==> config.mk <==
export PLATFORM = ihp-sg13g2
export DESIGN_NAME = mem_bus_arbiter
export DESIGN_NICKNAME = d
export VERILOG_FILES = /design/src/rtl/mem_bus_arbiter.sv
export SDC_FILE = /design/constraint.sdc
export NUM_CORES = 1
export LEC_CHECK = 0
export BUFFER_PORTS_ARGS = -buffer_cell sg13g2_buf_2
export CAP_MARGIN = 30
export CORE_MARGIN = 18
export CORE_UTILIZATION = 26
export CTS_BUF_LIST = sg13g2_buf_16
export CTS_CLUSTER_DIAMETER = 60
export DETAILED_ROUTE_END_ITERATION = 16
export PLACE_DENSITY = 0.78
export SLEW_MARGIN = 20
export SYNTH_ARGS = -nofsm -noshare
export SYNTH_HDL_FRONTEND = slang
export SYNTH_SLANG_ARGS = --single-unit
==> constraint.sdc <==
create_clock -name clk -period 0.8 [get_ports clk]
set_input_delay 0.12 -clock clk [delete_from_list [all_inputs] [get_ports clk]]
set_output_delay 0.12 -clock clk [all_outputs]
set_load 0.005 [all_outputs]
==> src/rtl/mem_bus_arbiter.sv <==
// Two-master arbiter sharing one Avalon-style memory port; registered grant FSM, round-robin, bounded bursts.
// Latency: 1 cycle from a request in IDLE to slave presentation; zero-gap handover at the burst limit.
// Backpressure: the owner sees s_waitrequest, the other master is held at waitrequest=1. ARB_FIXED_PRIO_EN selects m0-priority mode.
module mem_bus_arbiter #(
    parameter int ADDR_W    = 32,
    parameter int DATA_W    = 32,
    parameter int BURST_MAX = 4
) (
    input  logic                clk,
    input  logic                reset,
    input  logic [ADDR_W-1:0]   m0_address,
    input  logic                m0_read,
    input  logic                m0_write,
    input  logic [DATA_W-1:0]   m0_writedata,
    input  logic [DATA_W/8-1:0] m0_byteenable,
    output logic                m0_waitrequest,
    output logic [DATA_W-1:0]   m0_readdata,
    input  logic [ADDR_W-1:0]   m1_address,
    input  logic                m1_read,
    input  logic                m1_write,
    input  logic [DATA_W-1:0]   m1_writedata,
    input  logic [DATA_W/8-1:0] m1_byteenable,
    output logic                m1_waitrequest,
    output logic [DATA_W-1:0]   m1_readdata,
    output logic [ADDR_W-1:0]   s_address,
    output logic                s_read,
    output logic                s_write,
    output logic [DATA_W-1:0]   s_writedata,
    output logic [DATA_W/8-1:0] s_byteenable,
    input  logic                s_waitrequest,
    input  logic [DATA_W-1:0]   s_readdata,
    output logic [1:0]          grant
);

    typedef enum logic [1:0] {
        IDLE = 2'd0,
        GNT0 = 2'd1,
        GNT1 = 2'd2
    } state_t;

    state_t     state, state_nxt;
    logic [3:0] cnt, cnt_nxt;
    logic [4:0] cnt_inc;
    logic [3:0] cnt_sat;
    logic       at_limit;
    logic       req0, req1;
    logic       rr_pick_m1;
    logic       gnt0_limited;

    assign req0     = m0_read | m0_write;
    assign req1     = m1_read | m1_write;
    assign cnt_inc  = {1'b0, cnt} + 5'd1;
    assign at_limit = (cnt_inc >= 5'(BURST_MAX));
    assign cnt_sat  = at_limit ? 4'(BURST_MAX) : cnt_inc[3:0];

`ifdef ARB_FIXED_PRIO_EN
    // m0 wins every contention and is never forced off the bus
    assign rr_pick_m1   = 1'b0;
    assign gnt0_limited = 1'b0;
`else
    logic prio, prio_nxt;

    // prio remembers the master that last released the bus
    always_comb begin
        prio_nxt = prio;
        if (state == GNT0 && state_nxt != GNT0)
            prio_nxt = 1'b0;
        else if (state == GNT1 && state_nxt != GNT1)
            prio_nxt = 1'b1;
    end

    always_ff @(posedge clk or negedge reset) begin
        if (!reset)
            prio <= 1'b1;
        else
            prio <= prio_nxt;
    end

    assign rr_pick_m1   = ~prio;
    assign gnt0_limited = 1'b1;
`endif

    always_ff @(posedge clk or negedge reset) begin
        if (!reset) begin
            state <= IDLE;
            cnt   <= 4'd0;
        end else begin
            state <= state_nxt;
            cnt   <= cnt_nxt;
        end
    end

    always_comb begin
        state_nxt = state;
        cnt_nxt   = cnt;
        case (state)
            IDLE: begin
                cnt_nxt = 4'd0;
                if (req0 && (!req1 || !rr_pick_m1))
                    state_nxt = GNT0;
                else if (req1)
                    state_nxt = GNT1;
            end
            GNT0: begin
                if (!req0) begin
                    cnt_nxt   = 4'd0;
                    state_nxt = req1 ? GNT1 : IDLE;
                end else if (!s_waitrequest) begin
                    if (gnt0_limited && at_limit && req1) begin
                        cnt_nxt   = 4'd0;
                        state_nxt = GNT1;
                    end else begin
                        cnt_nxt = cnt_sat;
                    end
                end
            end
            GNT1: begin
                if (!req1) begin
                    cnt_nxt   = 4'd0;
                    state_nxt = req0 ? GNT0 : IDLE;
                end else if (!s_waitrequest) begin
                    if (at_limit && req0) begin
                        cnt_nxt   = 4'd0;
                        state_nxt = GNT0;
                    end else begin
                        cnt_nxt = cnt_sat;
                    end
                end
            end
            default: begin
                cnt_nxt   = 4'd0;
                state_nxt = IDLE;
            end
        endcase
    end

    // Slave side and stalls depend only on the registered owner, so reset drops strobes at once
    always_comb begin
        s_address      = '0;
        s_read         = 1'b0;
        s_write        = 1'b0;
        s_writedata    = '0;
        s_byteenable   = '0;
        m0_waitrequest = 1'b1;
        m1_waitrequest = 1'b1;
        grant          = 2'b00;
        case (state)
            GNT0: begin
                s_address      = m0_address;
                s_read         = m0_read;
                s_write        = m0_write;
                s_writedata    = m0_writedata;
                s_byteenable   = m0_byteenable;
                m0_waitrequest = s_waitrequest;
                grant          = 2'b01;
            end
            GNT1: begin
                s_address      = m1_address;
                s_read         = m1_read;
                s_write        = m1_write;
                s_writedata    = m1_writedata;
                s_byteenable   = m1_byteenable;
                m1_waitrequest = s_waitrequest;
                grant          = 2'b10;
            end
            default: ;
        endcase
    end

    assign m0_readdata = s_readdata;
    assign m1_readdata = s_readdata;

endmodule

==> reports/metrics.csv, run 1 <==
metric,value,unit
CP Capture Type,output port,
global route overflow,0,
Worst Path Max Fanout,8,
RSZ-0062 raised after global routing,yes,
worst reg2reg setup slack,-0.04,ns
Final GP Congestion,0.6123,
initial cell density of the core,26.65,%
routed via count,2304,
post-route setup TNS,-13.44,ns
Detailed Routing Iterations Pass 1,4,
Tcrit/Tclk final,128.5,%
DRC Markers,0,
failing checks,setup timing,
Wirelength per Cell,26.38,um
Critical path destination,s_writedata[19],
Syn Inst Count,262,
synthesized area,2615,um^2
"Power, Total",6.661,mW
hold_buf cts,0,
CP startpoint,state[1]$_DFF_PN0_,
Max-cap violations,0,
Period minus WS final,1.028,ns
Routed Wire Length,11.79,mm
Syn Nets,437,
maximum buffer depth of the clock tree,2,
Tapcells,0,
critical path class,reg -> out,
Netlist cell types,23,
CP startpoint kind,register,
Leak,360.9,nW
clk root buf,buf_16,
die height,136.3,um
Antenna Nets Post-Route,0,
required time worst endpoint,0.68,ns
Nets,624,
site row count,26,
share of cells above drive strength 1,58.17,%
yosys stat area,2612,um^2
Final Setup Violations,75,
"most common cell after layout, fill and taps aside",buf_2,
Reg2Reg Capture Point,prio$_DFFE_PN1P_,
maximum VDD drop,12.94,mV
CTS tree,done,
H-tree lvl count,1,
Fmax achieved,972.5,MHz
Area contributors post-synth,"a22oi_1 (29%), buf_1 (18%), inv_1 (15%), buf_8 (12%), dfrbpq_1 (11%)",
DRT iter0 DRCs,143,
largest net degree at the start of global routing,9,
Slew headroom,94.39,%
Yosys warnings,1,
"Worst Setup Slack, final",-0.2282,ns
GRT Resource Usage Total,7.748,%
synthesis-to-layout area growth,87.65,%
HP Class,in -> async,
status,"finished, violations left",
share of the synthesized area in the top cell type,29.49,%
max-fanout violation count,0,
Critical Path AT,0.91,ns
core area,9812,um^2
power density cells,1358,nW/um^2
Port Buffers,216,
vias in the first global route,2346,
Worst R2R Start,state[1]$_DFF_PN0_,
count of pins over their slew limit,0,
post-detail-place hpwl,10.36,mm
Hold Fails Final Rpt,0,
Mean Syn Cell Area,9.979,um^2
initial antenna violation count,0,
worst slew pin tran,0.1406,ns
clock skew,0.001029,ns
global-route wire length before repair,16.06,mm
sequential cell area fraction in the yosys report,11.25,%
clock buffer count from CTS,3,
Horiz. Die Dim,136.3,um
Die ar.,18570,um^2
Via density,5.154,
clock sink total,6,
Clock Latency Late Sink,0.12,ns
most frequent cells in the layout,"buf_2 (220), a22oi_1 (71), inv_1 (71)",
r2r worst-path depth,5,
largest area contributor in the netlist,a22oi_1,
Worst-path clk slew,0.02,ns
Yosys reg bits,6,
Antenna Cells,0,
io pins,313,
flip-flops by register name (all words and copies together) (netlist names):
name / cells
prio: 1
cnt: 3
state: 2
through the flow:
step / hold slack [ns] / cell area (um^2) / setup slack (ns) / utilization, % / cells
2_1_floorplan: 0.2170 / 2615 / 0.01928 / - / 262
3_3_place_gp: 0.2400 / 4235 / -0.1157 / 43.16 / 437
3_5_place_dp: 0.2400 / 4242 / -0.2269 / 43.23 / 438
4_1_cts: 0.2267 / 4875 / -0.2474 / 49.69 / 448
5_1_grt: 0.2315 / 4906 / -0.3072 / 50.00 / 447
6_report: 0.2340 / 4906 / -0.2282 / 50.00 / 447
worst min path at each step:
stage,from,endpoint,slack [ns],depth (start not counted)
2_1_floorplan,reset,cnt[0]$_DFFE_PN0P_,0.22,0
3_3_place_gp,s_readdata[31],m0_readdata[31],0.24,0
3_5_place_dp,s_readdata[31],m0_readdata[31],0.24,0
4_1_cts,reset,cnt[0]$_DFFE_PN0P_,0.23,1
5_1_grt,reset,cnt[0]$_DFFE_PN0P_,0.23,1
6_report,reset,cnt[0]$_DFFE_PN0P_,0.23,1
area by class of cell:
cell class              count  area (um^2)
fillers                   587         4906
repair buffers            262         2961
multi-input cells         104         1114
inverters                  72        397.4
flip-flops and latches      6        297.6
clock buffers               3        136.1
cells by family (layout without fill, tap and decap cells):
logic type / count (synthesis) / after routing / synth area share (%)
AND/OR/NAND/NOR: 19 / 19 / 7.294
flip-flops: 6 / 6 / 11.25
buffers and inverters: 152 / 337 / 46.20
AO/OA/AOI/OAI: 85 / 85 / 35.26
cells in the mapped netlist:
cell type	instances
a21o_1	2
a21oi_1	5
a21oi_2	1
a221oi_1	2
a22oi_1	71
buf_1	64
buf_2	1
buf_4	2
buf_8	13
dfrbpq_1	6
inv_1	71
inv_4	1
nand2_1	1
nand2b_1	2
nand3_1	1
nand3b_1	2
nor2_1	4
nor2_2	3
nor2b_2	1
nor3_1	1
o21ai_1	4
or2_1	2
or4_1	2
repair_timing:
action                     in CTS  in global routing
setup buffers                   8                  5
resized for setup              43                  5
setup endpoints to repair      75                 80
pin swaps                      61                  7
where the power goes:
part	internal [mW]	total, mW	switching [mW]
Combinational	3.27	5.39	2.12
Sequential	0.547	0.601	0.0540
Clock	0.544	0.670	0.126
layer usage:
layer / track usage [%] / wire [um] / vias to the layer above / part of all wire [%]
Metal3: 12.88 / 5467 / 59 / 46
Metal4: 0.1277 / 199 / 0 / 1.7
Metal2: 18.65 / 6122 / 1066 / 52
Metal1: - / - / 1179 / -
Metal5: 0 / 0 / - / 0
worst max-delay path: stages (launching register included):
cell      delay [ns]
dfrbpq_2        0.20
inv_4           0.03
nor2_2          0.09
buf_4           0.14
buf_2           0.12
a22oi_1         0.09
inv_1           0.04
buf_2           0.08
Power figures use the tool's default switching activity.
==> run 2, diff against run 1 <==
==> constraint.sdc (replaced) <==
create_clock -name clk -period 0.8 [get_ports clk]
set_input_delay 0.04 -clock clk [delete_from_list [all_inputs] [get_ports clk]]
set_output_delay 0.04 -clock clk [all_outputs]
set_load 0.005 [all_outputs]
==> reports/metrics.csv, run 2 (synthesis gave the netlist of run 1 again) <==
metric,value,unit,change
Worst R2R Start,state[0]$_DFF_PN0_,,
Critical Path AT,0.93,ns,+0.02 ns
Clock Latency Late Sink,0.12,ns,about the same
top sig layer,Metal5,,
Worst-path clk slew,0.02,ns,about the same
Worst Path Max Fanout,8,,unchanged
clock buffer count from CTS,3,,unchanged
critical-path cell list,"nor2b_2, buf_8, buf_16, buf_16, a22oi_1, inv_1, buf_2",,
worst reg2reg setup slack,-0.12,ns,-0.08 ns
Register Area,297.6,um^2,unchanged
Nets,623,,-0.16%
most frequent cells in the layout,"buf_2 (217), a22oi_1 (71), inv_1 (71)",,
Hold Crit Depth,0,,
highest-delay cell along the critical path,dfrbpq_2,,
clk root buf,buf_16,,
largest net degree at the start of global routing,9,,unchanged
Metal3 WL,5.437,mm,-0.55%
share of cells above drive strength 1,58.97,%,+0.80 points
maximum buffer depth of the clock tree,2,,unchanged
Top Registers,"cnt (3), state (2), prio (1)",,
H-tree lvl count,1,,unchanged
Final Setup Violations,78,,+4.0%
CP dominant cell by count,buf_16,,
Detailed Routing Iterations Pass 1,5,,+1
r2r worst-path depth,7,,+2
Routed Wire Length,11.91,mm,+1.0%
Tapcells,0,,unchanged
post-route setup TNS,-9.162,ns,+4.281 ns
power density cells,1396,nW/um^2,+2.9%
CP Capture Type,output port,,
max-fanout violation count,0,,unchanged
count of pins over their slew limit,0,,unchanged
Slew headroom,94.27,%,-0.12 points
synthesis-to-layout area growth,94.17,%,
hold path endpoint,m0_readdata[18],,
Largest register FFs,3,,unchanged
core area,9812,um^2,unchanged
global-route wire length before repair,16.10,mm,+0.22%
HP Class,in -> out,,
largest register by flop count,cnt,,
DRT Metal2 WL,6.182,mm,+0.98%
status,"finished, violations left",,
clock sink total,6,,unchanged
DRT iter0 DRCs,106,,-26%
Fmax achieved,1036,MHz,+6.5%
Antenna Nets Post-Route,0,,unchanged
Wirelength per Cell,26.70,um,+1.2%
initial cell density of the core,26.65,%,unchanged
placed cells,433,,-1.1%
required time worst endpoint,0.76,ns,+0.08 ns
post-layout util,51.74,%,+1.7 points
Horiz. Die Dim,136.3,um,unchanged
CP peak stage delay,0.18,ns,-0.02 ns
CP startpoint kind,register,,
Leak,356.8,nW,-1.1%
Die ar.,18570,um^2,unchanged
worst slew pin tran,0.1436,ns,+0.003012 ns
Hold Fails Final Rpt,0,,unchanged
clock skew,0.00007544,ns,-0.0009535 ns
die height,136.3,um,unchanged
Final GP Congestion,0.6267,,+2.4%
Hold WS,0.08001,ns,-0.1540 ns
Max-cap violations,0,,unchanged
Reg2Reg Capture Point,prio$_DFFE_PN1P_,,
"most common cell after layout, fill and taps aside",buf_2,,
routed via count,2300,,-0.17%
GRT Resource Usage Total,7.648,%,-0.10 points
RSZ-0062 raised after global routing,yes,,
CTS tree,done,,
fillers,580,,-1.2%
multi-input logic area,1119,um^2,+0.49%
hold_buf cts,0,,unchanged
Metal4 wire len,267,um,+34%
global route overflow,0,,unchanged
vias in the first global route,2267,,-3.4%
Tcrit/Tclk final,120.7,%,-7.8 points
initial antenna violation count,0,,unchanged
Period minus WS final,0.9655,ns,-0.06272 ns
"Power, Total",7.089,mW,+6.4%
io pins,313,,unchanged
Antenna Cells,0,,unchanged
critical path class,reg -> out,,
Hold Startpoint,s_readdata[18],,
Non-Filler Instances,446,,-0.22%
DRC Markers,0,,unchanged
"Worst Setup Slack, final",-0.1655,ns,+0.06272 ns
failing checks,setup timing,,
Via density,5.157,,about the same
maximum VDD drop,15.01,mV,+16%
post-detail-place hpwl,10.36,mm,about the same
site row count,26,,unchanged
Port Buffers,216,,unchanged
==> run 2: timing repair <==
item	4_1_cts	5_1_grt
setup endpoints to repair	78	79
setup buffers	9	3
gates resized for setup	36	23
pin swaps	45	51
endpoints found under the hold margin	0	0
==> run 2: metrics by stage <==
stage	cell area (um^2)	setup slack [ns]
2_1_floorplan	2615	0.07706
3_3_place_gp	4231	-0.07255
3_5_place_dp	4238	-0.1735
4_1_cts	4781	-0.1682
5_1_grt	5077	-0.2331
6_report	5077	-0.1655
==> run 2: critical path: cells and delay by family (launching register included) <==
family	cells	cell delay (ns)
buf+inv	5	0.41
flops	1	0.18
simple gates	1	0.17
compound gates	1	0.05
==> run 2: per-layer routing <==
metal   vias up  GRT usage [%]
Metal4       10         0.1277
Metal3       80          12.64
Metal1     1180              -
Metal5        -              0
Metal2     1030          18.50
==> run 2: how the worst max path moves through the flow <==
| stage | start | endpoint | slack [ns] | cells past startpoint |
|---|---|---|---|---|
| finish | state[0]$_DFF_PN0_ | s_address[25] | -0.17 | 7 |
| global route | state[0]$_DFF_PN0_ | s_address[14] | -0.23 | 7 |
| CTS | state[0]$_DFF_PN0_ | s_address[25] | -0.17 | 7 |
| detailed placement | state[0]$_DFF_PN0_ | s_address[25] | -0.17 | 7 |
| global placement | state[1]$_DFF_PN0_ | cnt[1]$_DFFE_PN0P_ | -0.07 | 5 |
| floorplan | state[0]$_DFF_PN0_ | cnt[1]$_DFFE_PN0P_ | 0.08 | 4 |
==> run 2: cell type report <==
cell class / count / share of cell area (%)
sequential: 6 / 5.861
multi-input combinational: 104 / 22.05
clock buffer: 3 / 2.680
inverter: 72 / 7.827
timing repair buffer: 261 / 61.58
==> run 2: power by group <==
part,switching (mW),total [mW],internal (mW)
Clock,0.121,0.665,0.544
Combinational,2.20,5.83,3.62
Sequential,0.0498,0.597,0.547
Total,2.38,7.09,4.71
==> run 3, diff against run 2 <==
==> constraint.sdc (replaced) <==
create_clock -name clk -period 0.8 [get_ports clk]
set_input_delay 0.16 -clock clk [delete_from_list [all_inputs] [get_ports clk]]
set_output_delay 0.16 -clock clk [all_outputs]
set_load 0.005 [all_outputs]
==> reports/metrics.csv, run 3 (synthesis gave the netlist of run 1 again) <==
metric,value,unit,change
status,"finished, violations left",,
failing checks,setup timing,,
Nets,635,,+1.9%
CTS tree,done,,
"most common cell after layout, fill and taps aside",buf_2,,
highest-delay cell along the critical path,dfrbpq_2,,
"delay-heaviest family, CP",buffers and inverters,,
Die ar.,18570,um^2,unchanged
hold_buf cts,0,,unchanged
CP startpoint kind,register,,
worst reg2reg setup slack,-0.18,ns,-0.06 ns
power density cells,1383,nW/um^2,-0.99%
post-route setup TNS,-17.33,ns,-8.167 ns
largest net degree at the start of global routing,9,,unchanged
clock skew,0.0006629,ns,+0.0005875 ns
Critical Path AT,0.91,ns,-0.02 ns
Critical path destination,s_address[12],,
Largest register FFs,3,,unchanged
most frequent cells in the layout,"buf_2 (222), inv_1 (72), a22oi_1 (71)",,
GRT Resource Usage Total,7.804,%,+0.16 points
Metal2 Usage GRT,18.19,%,-0.31 points
CP peak stage delay,0.19,ns,about the same
Worst R2R Start,state[1]$_DFF_PN0_,,
DRT Metal2 WL,5.857,mm,-5.3%
Horiz. Die Dim,136.3,um,unchanged
initial cell density of the core,26.65,%,unchanged
routed via count,2342,,+1.8%
global-route wire length before repair,16.24,mm,+0.89%
Tapcells,0,,unchanged
core area,9812,um^2,unchanged
"Power, Total",7.029,mW,-0.84%
io pins,313,,unchanged
GRT busiest layer,Metal2,,
critical path class,reg -> out,,
sum of buffers and inverters on the critical path,6,,+1
Max-cap violations,0,,unchanged
placed cells,439,,+1.4%
share of cells above drive strength 1,58.39,%,-0.58 points
Slew headroom,93.83,%,-0.45 points
Tcrit/Tclk final,133.6,%,+13 points
Worst-path clk slew,0.02,ns,about the same
clock buffer count from CTS,3,,unchanged
Metal4 wire len,304,um,+14%
DRT iter0 DRCs,169,,+59%
critical-path cell list,"buf_1, nor2b_2, buf_8, buf_16, buf_2, a22oi_1, inv_1, buf_2",,
global route overflow,0,,unchanged
largest register by flop count,cnt,,
Port Buffers,216,,unchanged
clk root buf,buf_16,,
H-tree lvl count,1,,unchanged
"Worst Setup Slack, final",-0.2690,ns,-0.1035 ns
Fmax achieved,935.4,MHz,-9.7%
Leak,356.5,nW,about the same
Antenna Nets Post-Route,0,,unchanged
initial antenna violation count,0,,unchanged
Final Setup Violations,78,,unchanged
r2r worst-path depth,8,,+1
Top Registers,"cnt (3), state (2), prio (1)",,
count of pins over their slew limit,0,,unchanged
max-fanout violation count,0,,unchanged
Metal3 WL,5.617,mm,+3.3%
worst slew pin tran,0.1548,ns,+0.01122 ns
HP Class,in -> async,,
Worst Path Max Fanout,8,,unchanged
Detailed Routing Iterations Pass 1,4,,-1
CP startpoint,state[1]$_DFF_PN0_,,
Hold Fails Final Rpt,0,,unchanged
Final GP Congestion,0.6094,,-2.8%
Non-Filler Instances,459,,+2.9%
Metal3 Use GR,13.43,%,+0.78 points
Wirelength per Cell,25.66,um,-3.9%
Period minus WS final,1.069,ns,+0.1035 ns
Reg2Reg Capture Point,cnt[2]$_DFFE_PN0P_,,
Via density,5.102,,-1.1%
Antenna Cells,0,,unchanged
CP dominant cell by count,buf_2,,
RSZ-0062 raised after global routing,yes,,
post-detail-place hpwl,10.31,mm,-0.49%
synthesis-to-layout area growth,94.45,%,
Routed Wire Length,11.78,mm,-1.1%
maximum buffer depth of the clock tree,2,,unchanged
die height,136.3,um,unchanged
required time worst endpoint,0.64,ns,-0.12 ns
DRC Markers,0,,unchanged
clock sink total,6,,unchanged
Metal4 GRT Util,0.1277,%,unchanged
CP Depth,8,,+1
maximum VDD drop,30.58,mV,+100%
site row count,26,,unchanged
CP Capture Type,output port,,
Clock Latency Late Sink,0.12,ns,about the same
vias in the first global route,2430,,+7.2%
[run 3: changes by cell type in the layout (fill, tap and decap cells not counted)]
cell | before | now
buf_1 | 10 | 19
buf_16 | 16 | 13
dfrbpq_2 | 2 | 4
buf_8 | 21 | 22
inv_1 | 71 | 72
dfrbpq_1 | 4 | 2
buf_2 | 217 | 222
[run 3: final cells by class]
class	instances	area [um^2]
clock inverter	1	5.443
fill	568	4728
inverter	72	397.4
sequential	6	301.2
clock buffer	3	136.1
timing repair buffer	273	3124
multi-input combinational	104	1119
[run 3: routing by layer]
metal	vias to the layer above	share of wire, %
Metal5	-	0
Metal1	1209	-
Metal4	0	2.6
Metal2	1069	50
Metal3	64	48
[run 3: what timing repair did]
action / in CTS / in global routing
pin swaps: 29 / 41
gates resized for setup: 33 / 22
setup endpoints to repair: 78 / 80
setup buffers: 11 / 7
[run 3: worst min path at each step]
stage / start / end / slack, ns / cells past startpoint
after global routing: reset / cnt[1]$_DFFE_PN0P_ / 0.28 / 1
after detailed placement: s_readdata[19] / m0_readdata[19] / 0.32 / 0
final: reset / cnt[1]$_DFFE_PN0P_ / 0.28 / 1
after global placement: s_readdata[19] / m0_readdata[19] / 0.32 / 0
after floorplan: reset / cnt[0]$_DFFE_PN0P_ / 0.26 / 0
after CTS: reset / cnt[1]$_DFFE_PN0P_ / 0.27 / 1
[run 3: through the flow]
step                      setup slack (ns)  hold WS, ns  utilization (%)  instance area, um^2
final                              -0.2690       0.2763            51.81                 5084
after global routing               -0.3331       0.2767            51.81                 5084
after CTS                          -0.2678       0.2681            48.89                 4797
after detailed placement           -0.1758       0.3200            43.82                 4300
after global placement             -0.1454       0.3200            43.82                 4300
after floorplan                    0.01801       0.2570                -                 2618
[run 3: report_power, final]
group	internal, mW	switching [mW]
clock	0.548	0.134
combinational	3.53	2.21
sequential	0.552	0.0508
